$ cat src/rtl/bh_prog_loader.sv
// bh_prog_loader: streams brainfuck source bytes into program memory as 3-bit codes,
// checks bracket balance and size, appends a halt word and releases the core when valid.
module bh_prog_loader #(
  parameter int prgmem_addr_width = 8,
  parameter int depth_width       = 4,
  parameter int start_addr        = 1
) (
  input  logic                         clock,
  input  logic                         reset,
  input  logic                         i_start,
  input  logic                         i_char_valid,
  input  logic [7:0]                   i_char,
  input  logic                         i_char_last,
  output logic                         o_char_ready,
  output logic                         o_prgmem_in,
  output logic [prgmem_addr_width-1:0] o_prgmem_addr,
  output logic [2:0]                   o_prgmem_data,
  output logic                         o_cpu_hold,
  output logic                         o_done,
  output logic                         o_error,
  output logic [prgmem_addr_width-1:0] o_length
);
  // state | meaning
  // IDLE  | after reset; core held, waiting for i_start
  // LOAD  | accepting source bytes, one per cycle
  // TERM  | writing the 000 halt word at wp
  // DONE  | program resident, core released
  // ERROR | load aborted; core held until i_start
  typedef enum logic [2:0] {IDLE, LOAD, TERM, DONE, ERROR} state_t;

  localparam logic [prgmem_addr_width-1:0] addr_start = prgmem_addr_width'(start_addr);
  localparam logic [prgmem_addr_width-1:0] addr_one   = prgmem_addr_width'(1);
  localparam logic [prgmem_addr_width-1:0] addr_last  = {prgmem_addr_width{1'b1}};
  localparam logic [depth_width-1:0]       depth_one  = depth_width'(1);
  localparam logic [depth_width-1:0]       depth_max  = {depth_width{1'b1}};

  state_t                         state_q, state_d;
  logic [prgmem_addr_width-1:0]   wp_q, wp_d;
  logic [depth_width-1:0]         depth_q, depth_d;
  logic [prgmem_addr_width-1:0]   length_q, length_d;
  logic                           ready_q, ready_d;
  logic                           wr_q, wr_d;
  logic [prgmem_addr_width-1:0]   addr_q, addr_d;
  logic [2:0]                     data_q, data_d;
  logic                           hold_q, hold_d;
  logic                           done_q, done_d;
  logic                           error_q, error_d;

  logic                           is_cmd, is_open, is_close;
  logic [2:0]                     code;
  logic [depth_width-1:0]         depth_upd;
  logic                           byte_err;
  logic                           accept;

  always_comb begin
    is_cmd = 1'b1;
    code   = 3'b000;
    case (i_char)
      8'h2B:   code = 3'b001;
      8'h2D:   code = 3'b010;
      8'h3E:   code = 3'b011;
      8'h3C:   code = 3'b100;
      8'h2E:   code = 3'b101;
      8'h5B:   code = 3'b110;
      8'h5D:   code = 3'b111;
      default: is_cmd = 1'b0;
    endcase
  end

  assign is_open  = (i_char == 8'h5B);
  assign is_close = (i_char == 8'h5D);
  assign accept   = ready_q && i_char_valid;

  always_comb begin
    depth_upd = depth_q;
    if (is_open)       depth_upd = depth_q + depth_one;
    else if (is_close) depth_upd = depth_q - depth_one;
  end

  // the last slot is kept free so the halt word always fits
  assign byte_err = (is_close && (depth_q == '0)) ||
                    (is_open && (depth_q == depth_max)) ||
                    (is_cmd && (wp_q == addr_last));

  always_comb begin
    state_d  = state_q;
    wp_d     = wp_q;
    depth_d  = depth_q;
    length_d = length_q;
    wr_d     = 1'b0;
    addr_d   = addr_q;
    data_d   = data_q;
    case (state_q)
      IDLE, DONE, ERROR: begin
        if (i_start) begin
          state_d  = LOAD;
          wp_d     = addr_start;
          depth_d  = '0;
          length_d = '0;
        end
      end
      LOAD: begin
        if (accept) begin
          if (byte_err) begin
            state_d = ERROR;
          end else begin
            // an unbalanced final byte is itself legal and still lands; only the halt word is withheld
            if (is_cmd) begin
              wr_d     = 1'b1;
              addr_d   = wp_q;
              data_d   = code;
              wp_d     = wp_q + addr_one;
              length_d = length_q + addr_one;
            end
            depth_d = depth_upd;
            if (i_char_last) state_d = (depth_upd == '0) ? TERM : ERROR;
          end
        end
      end
      TERM: begin
        wr_d    = 1'b1;
        addr_d  = wp_q;
        data_d  = 3'b000;
        state_d = DONE;
      end
      default: state_d = IDLE;
    endcase
    ready_d = (state_d == LOAD);
    hold_d  = (state_d != DONE);
    done_d  = (state_d == DONE);
    error_d = (state_d == ERROR);
  end

  always_ff @(posedge clock) begin
    if (reset) begin
      state_q  <= IDLE;
      wp_q     <= addr_start;
      depth_q  <= '0;
      length_q <= '0;
      ready_q  <= 1'b0;
      wr_q     <= 1'b0;
      addr_q   <= addr_start;
      data_q   <= 3'b000;
      hold_q   <= 1'b1;
      done_q   <= 1'b0;
      error_q  <= 1'b0;
    end else begin
      state_q  <= state_d;
      wp_q     <= wp_d;
      depth_q  <= depth_d;
      length_q <= length_d;
      ready_q  <= ready_d;
      wr_q     <= wr_d;
      addr_q   <= addr_d;
      data_q   <= data_d;
      hold_q   <= hold_d;
      done_q   <= done_d;
      error_q  <= error_d;
    end
  end

  assign o_char_ready  = ready_q;
  assign o_prgmem_in   = wr_q;
  assign o_prgmem_addr = addr_q;
  assign o_prgmem_data = data_q;
  assign o_cpu_hold    = hold_q;
  assign o_done        = done_q;
  assign o_error       = error_q;
  assign o_length      = length_q;
endmodule
$ cat config.mk
export PLATFORM = asap7
export DESIGN_NAME = bh_prog_loader
export DESIGN_NICKNAME = d
export VERILOG_FILES = /design/src/rtl/bh_prog_loader.sv
export SDC_FILE = /design/constraint.sdc
export NUM_CORES = 1
export LEC_CHECK = 0
export BUFFER_PORTS_ARGS = -buffer_cell BUFx2_ASAP7_75t_R
export CAP_MARGIN = 20
export CELL_PAD_IN_SITES_DETAIL_PLACEMENT = 0
export CELL_PAD_IN_SITES_GLOBAL_PLACEMENT = 2
export CORE_MARGIN = 2.5
export CORE_UTILIZATION = 36
export CORNER = WC
export CTS_CLUSTER_SIZE = 12
export DETAILED_ROUTE_END_ITERATION = 10
export GPL_TIMING_DRIVEN = 0
export PLACE_DENSITY = 0.88
export SYNTH_ARGS = -nofsm -noshare
export SYNTH_HDL_FRONTEND = slang
export SYNTH_SLANG_ARGS = --single-unit
$ cat constraint.sdc
# times in ps, capacitances in fF
create_clock -name clock -period 601 [get_ports clock]
set_input_delay 60.1 -clock clock [delete_from_list [all_inputs] [get_ports clock]]
set_output_delay 60.1 -clock clock [all_outputs]
set_load 2 [all_outputs]
==> impl_metrics.csv, run 1 <==
group,metric,value,unit
clocking,cts_buffer_depth,2,
final_layout,mostFrequentLayoutCell,"BUFx2",
route,routed_wl,756,um
final_layout,drive_gt1_share,35.48,%
power_and_ir_drop,p_total,0.0001238,W
final_layout,final_cell_mix,"BUFx2, INVx1, DFFHQNx1, OR3x1, AO21x1",
power_and_ir_drop,p_seq_share,49.5,%
synthesis,syn_area,34.03,sq um
sta,slew_headroom,65.26,%
synthesis,syn_area_per_cell,0.1142,sq um
global_routing,m4_usage,1.379,%
clocking,htreeDepth,2,
floorplan,rows,35,
route,ant_nets,0,
synthesis,ys_ff_latch,38,
sta,rsz0062_at_grt,"no",
sta,period_minus_slack,554.5,ps
clocking,cts_setup_buffers,0,
route,vias_per_cell,6.596,
synthesis,synth_cells,298,
clocking,cts_tree,"done",
sta,worstMarginPinSlew,111.2,ps
power_and_ir_drop,combPwrFrac,22.3,%
final_layout,nets,353,
place,hpwl,578.1,um
floorplan,initial_core_util,37.25,%
route,drc,0,
clocking,clockRootBuffer,"BUFx2",
power_and_ir_drop,p_leak,535.3,nW
sta,clock.fmax,1804,MHz
final_layout,antenna_cells,0,
final_layout,final_util,43.11,%
clocking,cts_sinks,38,
global_routing,grtUsagem2,9.971,%
power_and_ir_drop,power_density,3144,nW/um^2
power_and_ir_drop,p_switching,0.00003537,W
outcome,status,"finished, final reports clean",
clocking,cts_hold_buf,0,
place,gp_congestion,0.5618,
sta,fin_skew,7.370,ps
sta,setup_tns,0,ps
critical_path,start_kind,"flip-flop",
sta,drv_slew,0,
clocking,cts_buffers,5,
global_routing,grt_max_degree,12,
synthesis,synth-seq-area-share,32.56,%
global_routing,track_usage,4.154,%
power_and_ir_drop,switching_share,28.56,%
route,dr.pass1.iters,3,
power_and_ir_drop,power_frac_clock,28.3,%
floorplan,die_w,14.72,um
floorplan,num_io_pins,37,
floorplan,die_y,14.72,um
clocking,clk_pin_slew,54,ps
global_routing,grt_util_m3,7.370,%
route,route.vias.total,2711,
sta,hold_viol_final,0,
run,maxCapViolations,0,
clocking,clock_latency,79,ps
synthesis,synthArstFlopShare,0,%
sta,setup_viol,0,
critical_path,worst-path-max-fanout,10,
floorplan,core,91.34,sq um
global_routing,grt_pass1_wl,1.173,mm
global_routing,grt.busiest_layer,"M2",
clocking,cts_resized,0,
critical_path,critPathKind,"reg2reg",
critical_path,cp-end-kind,"flip-flop",
place,portBuffers,35,
critical_path,crit_required,662,ps
global_routing,grt_pass1_vias,2368,
synthesis,syn-num-nets,311,
synthesis,synth_ff_type,"DFFHQNx1",
critical_path,critPathArrivalTime,616,ps
route,avgRoutedWirePerCell,1.839,um
sta,finalCritPeriodShare,92.26,%
power_and_ir_drop,ir_drop,1.311,mV
synthesis,ys_types,32,
synthesis,yosysWarnings,1,
power_and_ir_drop,p_int,0.00008792,W
final_layout,area_growth,15.72,%
route,drtIter0Drc,49,
floorplan,die-area,216.7,sq um
hold_path,hold_class,"in2reg",
global_routing,overflow,0,
[synth_stat cells, drive strengths merged, types with 3 or more instances]
cell	n	area, sq um
NOR2	5	0.4374
AO21	24	2.172
OR4	8	0.8165
XNOR2	3	0.4957
AND4	9	0.9185
AOI21	12	1.400
AO32	8	0.9331
NAND2	14	1.225
AND3	13	1.152
DFFHQN	38	11.08
OR2	7	0.6124
OA211	8	0.9331
OAI21	6	0.6998
OR3	19	1.662
INV	56	2.449
OR5	4	0.4666
OA21	18	1.837
AND2	11	0.9623
BUF	23	1.997
[path summary, 6_finish.rpt]
path                                        from          endpoint  slack (ps)  cells past startpoint
worst max-delay path                     wp_q[0]       o_length[0]          47                      8
worst min-delay path                 i_char_last        state_q[2]          15                      3
worst max register to register           wp_q[0]       o_length[0]          47                      8
worst min register to register  o_prgmem_addr[7]  o_prgmem_addr[7]          77                      1
[metal layers]
layer | vias to the layer above | wire length [um]
M1 | 1095 | -
M2 | 1458 | 324
M3 | 129 | 332
M4 | 29 | 61
M5 | 0 | 37
M6 | 0 | 0
M7 | - | 0
[power by group through the flow]
stage	logic [W]	registers, W	clock network (W)
after floorplan	0.0000216	0.0000638	0
after global placement	0.0000273	0.0000638	0
after detailed placement	0.0000274	0.0000639	0
after CTS	0.0000275	0.0000613	0.0000356
after global routing	0.0000290	0.0000614	0.0000369
final	0.0000276	0.0000613	0.0000350
[cells by family (layout without fill, tap and decap cells)]
family | Yosys count | count (layout) | share of synthesized area, %
compound gates | 82 | 82 | 26.09
buf+inv | 79 | 122 | 13.07
simple gates | 94 | 94 | 25.88
xor+xnor | 5 | 5 | 2.399
flops | 38 | 38 | 32.56
[flip-flops by register name, summed over array words and instances, names as in the netlist]
name,flops
depth_q,4
o_char_ready,1
o_cpu_hold,1
o_done,1
o_length,8
o_prgmem_addr,8
o_prgmem_data,3
o_prgmem_in,1
state_q,3
wp_q,8
[layout make-up]
type | count | area [sq um]
inverters | 56 | 2.449
well taps | 70 | 2.041
flip-flops and latches | 38 | 11.08
multi-input cells | 181 | 18.50
clock buffers | 8 | 0.7582
fillers | 508 | 51.96
repair buffers | 35 | 2.552
plain buffers | 23 | 1.997
[stage by stage]
stage | hold WS, ps | area, sq um | instances | setup WS, ps
after floorplan | 72.90 | 34.03 | 298 | 100.8
after global placement | 77.95 | 38.62 | 403 | 51.91
after detailed placement | 78.89 | 38.62 | 403 | 52.24
after CTS | 12.74 | 39.38 | 411 | 44.55
after global routing | 10.01 | 39.38 | 411 | 28.43
final | 14.87 | 39.38 | 411 | 46.53
[worst max-delay path, stage by stage, from the launching register on]
cell and delay [ps]:
DFFHQNx1 123, OR4x1 90, OR5x1 89, OA21x2 36, BUFx6f 31, AOI21x1 50
BUFx6f 50, OA211x2 40, BUFx2 26
Note: power is estimated with default switching activity, not from simulation.
==> run 2, diff against run 1 <==
CORE_UTILIZATION = 33   (was 36)
PLACE_DENSITY = 0.81   (was 0.88)
clock period = 470 ps   (was 601 ps; I/O delays follow)
==> run 2 against run 1 <==
The run now ends with setup timing unresolved. Clock skew grew 2.0 ps. Wire length grew 3.6%. Clock-buffer cell count shrank 3. Worst hold slack gained 9.5 ps. Non-clock buffer count grew 12. Critical endpoint is now wp_q[5]. Largest power group unchanged. Highest routed layer unchanged.
==> impl_metrics.csv, run 2 (synthesis results as in run 1) <==
group,metric,value,unit
floorplan,die_y,15.15,um
final_layout,mostFrequentLayoutCell,"BUFx2",
place,gp_congestion,0.5333,
global_routing,track_usage,4.129,%
outcome,violations,"setup timing",
floorplan,initial_core_util,34.67,%
final_layout,antenna_cells,0,
clocking,clock_latency,83,ps
power_and_ir_drop,p_int,0.0001071,W
hold_path,hold_class,"in2reg",
floorplan,die-area,229.6,sq um
sta,whs,24.40,ps
clocking,cts_tree,"done",
power_and_ir_drop,p_leak,556.8,nW
place,portBuffers,35,
global_routing,overflow,0,
route,drtIter0Drc,56,
critical_path,r2r_end,"wp_q[5]",
power_and_ir_drop,power_density,3862,nW/um^2
route,m4_length,70,um
sta,clock.fmax,2048,MHz
critical_path,r2r_start,"depth_q[1]",
outcome,status,"complete, but fails checks",
floorplan,die_w,15.15,um
critical_path,start_kind,"flip-flop",
floorplan,num_io_pins,37,
hold_path,worstHoldPathCells,4,
sta,hold_viol_final,0,
route,route.vias.total,2690,
place,hpwl,587.7,um
clocking,clockRootBuffer,"BUFx2",
critical_path,critPathKind,"reg2reg",
run,maxCapViolations,0,
route,route.m3.wl,336,um
critical_path,worst-path-max-fanout,10,
clocking,cts_sinks,38,
route,routed_wl,783,um
power_and_ir_drop,power_frac_clock,24.8,%
power_and_ir_drop,combPwrFrac,25.4,%
clocking,cts_buffers,5,
sta,slew_headroom,67.41,%
route,ant_nets,0,
sta,setup_viol,24,
power_and_ir_drop,switching_share,31.21,%
final_layout,nets,365,
critical_path,ff2ff_setup_slack,-18,ps
critical_path,crit_required,533,ps
floorplan,rows,36,
sta,period_minus_slack,488.4,ps
power_and_ir_drop,p_switching,0.00004884,W
place,pre_cts_slack,-73.55,ps
hold_path,hold_end,"state_q[2]",
power_and_ir_drop,p_seq_share,49.7,%
sta,fin_skew,9.410,ps
critical_path,cp-end-kind,"flip-flop",
hold_path,min_from,"i_char_last",
global_routing,grt_pass1_vias,2468,
final_layout,drive_gt1_share,37.96,%
route,vias_per_cell,6.329,
clocking,htreeDepth,2,
clocking,clk_pin_slew,62,ps
final_layout,area_growth,19.06,%
sta,worstMarginPinSlew,104.3,ps
sta,finalCritPeriodShare,103.9,%
route,avgRoutedWirePerCell,1.842,um
sta,layout_setup_ws,-18.39,ps
floorplan,core,98.15,sq um
route,drc,0,
critical_path,r2r.worst_path.cells,9,
sta,rsz0062_at_grt,"yes",
sta,drv_slew,0,
final_layout,final_cell_mix,"BUFx2, INVx1, DFFHQNx1, OR3x1",
power_and_ir_drop,ir_drop,1.662,mV
route,wl_m2,332,um
global_routing,grt_pass1_wl,1.241,mm
route,dr.pass1.iters,3,
global_routing,grt_max_degree,14,
critical_path,critPathArrivalTime,551,ps
clocking,cts_buffer_depth,2,
run 2: what timing repair did:
item | 4_1_cts | 5_1_grt
gates resized for setup | 6 | 0
hold endpoints to repair | 1 | 0
pin swaps | 12 | 7
endpoints found under the setup margin | 32 | 30
hold buffers | 1 | 0
setup buffers | 15 | 3
run 2: per-layer routing:
| layer | up-vias | part of all wire (%) | global-route usage [%] |
|---|---|---|---|
| M6 | 0 | 0 | 0 |
| M1 | 1120 | - | - |
| M4 | 28 | 8.9 | 1.369 |
| M2 | 1409 | 42 | 9.940 |
| M3 | 133 | 43 | 7.112 |
| M7 | - | 0 | 0 |
| M5 | 0 | 5.7 | 1.829 |
run 2: worst max-delay path by stage:
| stage | end | slack, ps | depth (start not counted) | from |
|---|---|---|---|---|
| 3_5_place_dp | o_length[7] | -74 | 8 | wp_q[0] |
| 4_1_cts | o_length[0] | -19 | 9 | depth_q[1] |
| 2_1_floorplan | o_length[0] | -24 | 8 | wp_q[0] |
| 5_1_grt | wp_q[5] | -31 | 9 | depth_q[1] |
| 6_report | wp_q[5] | -18 | 9 | depth_q[1] |
| 3_3_place_gp | o_length[5] | -75 | 8 | wp_q[0] |
run 2: critical path, cell delays in order (launching register included):
cell and delay (ps):
DFFHQNx1 92, BUFx6f 34, OR4x1 54, OR4x1 61, AO21x2 49, AND3x4 44
AOI21x1 30, BUFx6f 40, OA211x2 40, AO21x2 24
run 2: cell type report:
class / count / area (sq um)
multi-input cells: 181 / 18.68
well taps: 72 / 2.100
plain buffers: 16 / 1.516
clock buffers: 5 / 0.3645
inverters: 56 / 2.449
repair buffers: 54 / 4.082
clock inverters: 3 / 0.2479
flip-flops and latches: 38 / 11.08
fillers: 551 / 57.63
run 2: power by group through the flow:
| stage | Clock (W) | Sequential (W) | Combinational (W) |
|---|---|---|---|
| after floorplan | 0 | 0.0000815 | 0.0000275 |
| after global placement | 0 | 0.0000816 | 0.0000350 |
| after detailed placement | 0 | 0.0000816 | 0.0000350 |
| after CTS | 0.0000405 | 0.0000778 | 0.0000393 |
| after global routing | 0.0000428 | 0.0000780 | 0.0000420 |
| final | 0.0000389 | 0.0000778 | 0.0000398 |
run 2: metrics by stage:
step | std cells | power, W | TNS [ps] | util (%) | area (sq um)
after global routing | 425 | 0.0001627 | -546.9 | 41.28 | 40.52
after CTS | 422 | 0.0001576 | -248.5 | 41.04 | 40.28
after floorplan | 298 | 0.0001091 | -236.5 | - | 34.15
after global placement | 405 | 0.0001166 | -1360 | 39.53 | 38.80
final | 425 | 0.0001565 | -254.0 | 41.28 | 40.52
after detailed placement | 405 | 0.0001166 | -1340 | 39.53 | 38.80
==> run 3, diff against run 2 <==
ABC_CLOCK_PERIOD_IN_PS = 470   (was not set)
REMOVE_ABC_BUFFERS = 1   (was not set)
==> run 3 against run 2 <==
The flow still finishes with violations (setup timing). Sequential cell count is the same. Fmax increased by 2.8%. Final area fell by 3.5%. Cell count is 4.0% lower. Utilization decreased by 1.4 points. Critical path type unchanged. Largest cell class unchanged.
==> impl_metrics.csv, run 3 (synthesis results as in run 1) <==
group,metric,value,unit
outcome,status,"complete, but fails checks",
outcome,violations,"setup timing",
hold_path,worstHoldPathCells,4,
clocking,clockRootBuffer,"BUFx2",
clocking,clock_latency,84,ps
route,dr.pass1.iters,2,
floorplan,num_io_pins,37,
route,wl_m2,306,um
global_routing,overflow,0,
route,avgRoutedWirePerCell,1.784,um
sta,layout_setup_ws,-5.263,ps
clocking,htreeDepth,2,
critical_path,r2r.worst_path.cells,9,
clocking,cts_buffers,5,
clocking,cts_sinks,38,
route,routed_wl,728,um
hold_path,hold_class,"in2reg",
power_and_ir_drop,p_leak,518.6,nW
final_layout,area_growth,14.91,%
sta,worstMarginPinSlew,157.1,ps
critical_path,critPathKind,"reg2reg",
route,drc,0,
critical_path,cpLargestDelayFamily,"simple AND/OR/NAND/NOR gates",
global_routing,grt.busiest_layer,"M2",
critical_path,slowest_delay,111,ps
sta,setup_viol,1,
power_and_ir_drop,ir_drop,1.221,mV
route,route.vias.total,2606,
place,portBuffers,36,
critical_path,cp_num_cells,9,
place,placed_cells,384,
sta,rsz0062_at_grt,"yes",
critical_path,critical_path.slowest_cell,"DFFHQNx2",
global_routing,track_usage,3.810,%
critical_path,cp-end-kind,"flip-flop",
clocking,clk_pin_slew,61,ps
floorplan,die-area,229.6,sq um
critical_path,critPathMostFrequentCell,"AOI21x1",
final_layout,postLayoutCellArea,39.10,sq um
power_and_ir_drop,power_density,3898,nW/um^2
final_layout,mostFrequentLayoutCell,"INVx1",
final_layout,antenna_cells,0,
critical_path,cp_cell_sequence,"OR4x1, OR4x1, AO21x2, AND3x2, AOI21x1, BUFx6f, BUFx2, AOI21x1, AOI21x1",
final_layout,stdcell_count,408,
clocking,cts_buffer_depth,2,
route,vias_per_cell,6.387,
sta,period_minus_slack,475.3,ps
critical_path,critPathArrivalTime,531,ps
place,gp_congestion,0.5267,
place,hpwl,538.6,um
critical_path,start_kind,"flip-flop",
place,dpl_cell_area,37.00,sq um
route,ant_nets,0,
final_layout,nets,348,
global_routing,grtUsagem2,8.382,%
global_routing,grt_max_degree,21,
global_routing,grt_pass1_wl,1.167,mm
floorplan,die_y,15.15,um
sta,clock.fmax,2104,MHz
floorplan,die_w,15.15,um
global_routing,m4_usage,1.814,%
run,maxCapViolations,0,
sta,fin_skew,11.49,ps
global_routing,grt_pass1_vias,2437,
route,route.m3.wl,335,um
sta,whs,22.53,ps
floorplan,core,98.15,sq um
sta,hold_viol_final,0,
sta,setup_tns,-5.263,ps
clocking,cts_tree,"done",
critical_path,crit_buf_inv,2,
floorplan,rows,36,
route,drtIter0Drc,41,
final_layout,drive_gt1_share,36.01,%
global_routing,grt_util_m3,7.307,%
critical_path,worst-path-max-fanout,16,
final_layout,final_cell_mix,"INVx1, BUFx2, DFFHQNx1, OR3x1",
critical_path,crit_required,526,ps
sta,finalCritPeriodShare,101.1,%
sta,drv_slew,0,
sta,slew_headroom,50.89,%
floorplan,initial_core_util,34.67,%
route,m4_length,63,um
-- run 3: cell types whose count changed in the layout (fill, tap and decap cells not counted), sizes merged --
cell,change
BUF,-17
-- run 3: final timing paths --
kind	start	to	slack (ps)
worst max register to register	depth_q[0]	wp_q[2]	-5
worst max-delay path	depth_q[0]	wp_q[2]	-5
worst min-delay path	i_char_last	state_q[2]	23
worst min register to register	o_prgmem_addr[7]	o_prgmem_addr[7]	76
-- run 3: area by class of cell --
| cell class | instances | area, sq um |
|---|---|---|
| fillers | 549 | 59.05 |
| clock buffers | 5 | 0.3645 |
| multi-input cells | 181 | 18.71 |
| clock inverters | 3 | 0.2479 |
| flip-flops and latches | 38 | 11.10 |
| well taps | 72 | 2.100 |
| inverters | 56 | 2.464 |
| repair buffers | 53 | 4.126 |
-- run 3: routing by layer --
| layer | vias up | part of all wire (%) |
|---|---|---|
| M6 | 0 | 0 |
| M3 | 95 | 46 |
| M1 | 1086 | - |
| M2 | 1404 | 42 |
| M5 | 0 | 3.2 |
| M4 | 21 | 8.7 |
| M7 | - | 0 |
-- run 3: tightest hold or removal path: cells and delay by family --
family,cells,cell delay (ps)
AOI/OAI and AO/OA,1,14
buffers and inverters,2,53
and+or+nand+nor,1,19
-- run 3: report_power, final --
group	switching [W]	internal, W
logic	0.0000192	0.0000156
clock network	0.0000280	0.0000113
registers	0.000000685	0.0000771
total	0.0000479	0.000104
-- run 3: metrics by stage --
| step | worst slack (ps) | util, % | power (W) |
|---|---|---|---|
| after floorplan | -36.35 | - | 0.0001054 |
| after global placement | -86.88 | 37.45 | 0.0001134 |
| after detailed placement | -85.96 | 37.70 | 0.0001139 |
| after CTS | -3.571 | 39.78 | 0.0001534 |
| after global routing | -19.61 | 39.84 | 0.0001579 |
| final | -5.263 | 39.84 | 0.0001524 |
-- run 3: what timing repair did --
item | in CTS | in global routing
setup buffers | 15 | 0
pin swaps | 2 | 1
gates resized for setup | 5 | 1
hold endpoints to repair | 1 | 0
setup endpoints to repair | 32 | 15
hold buffers | 1 | 0
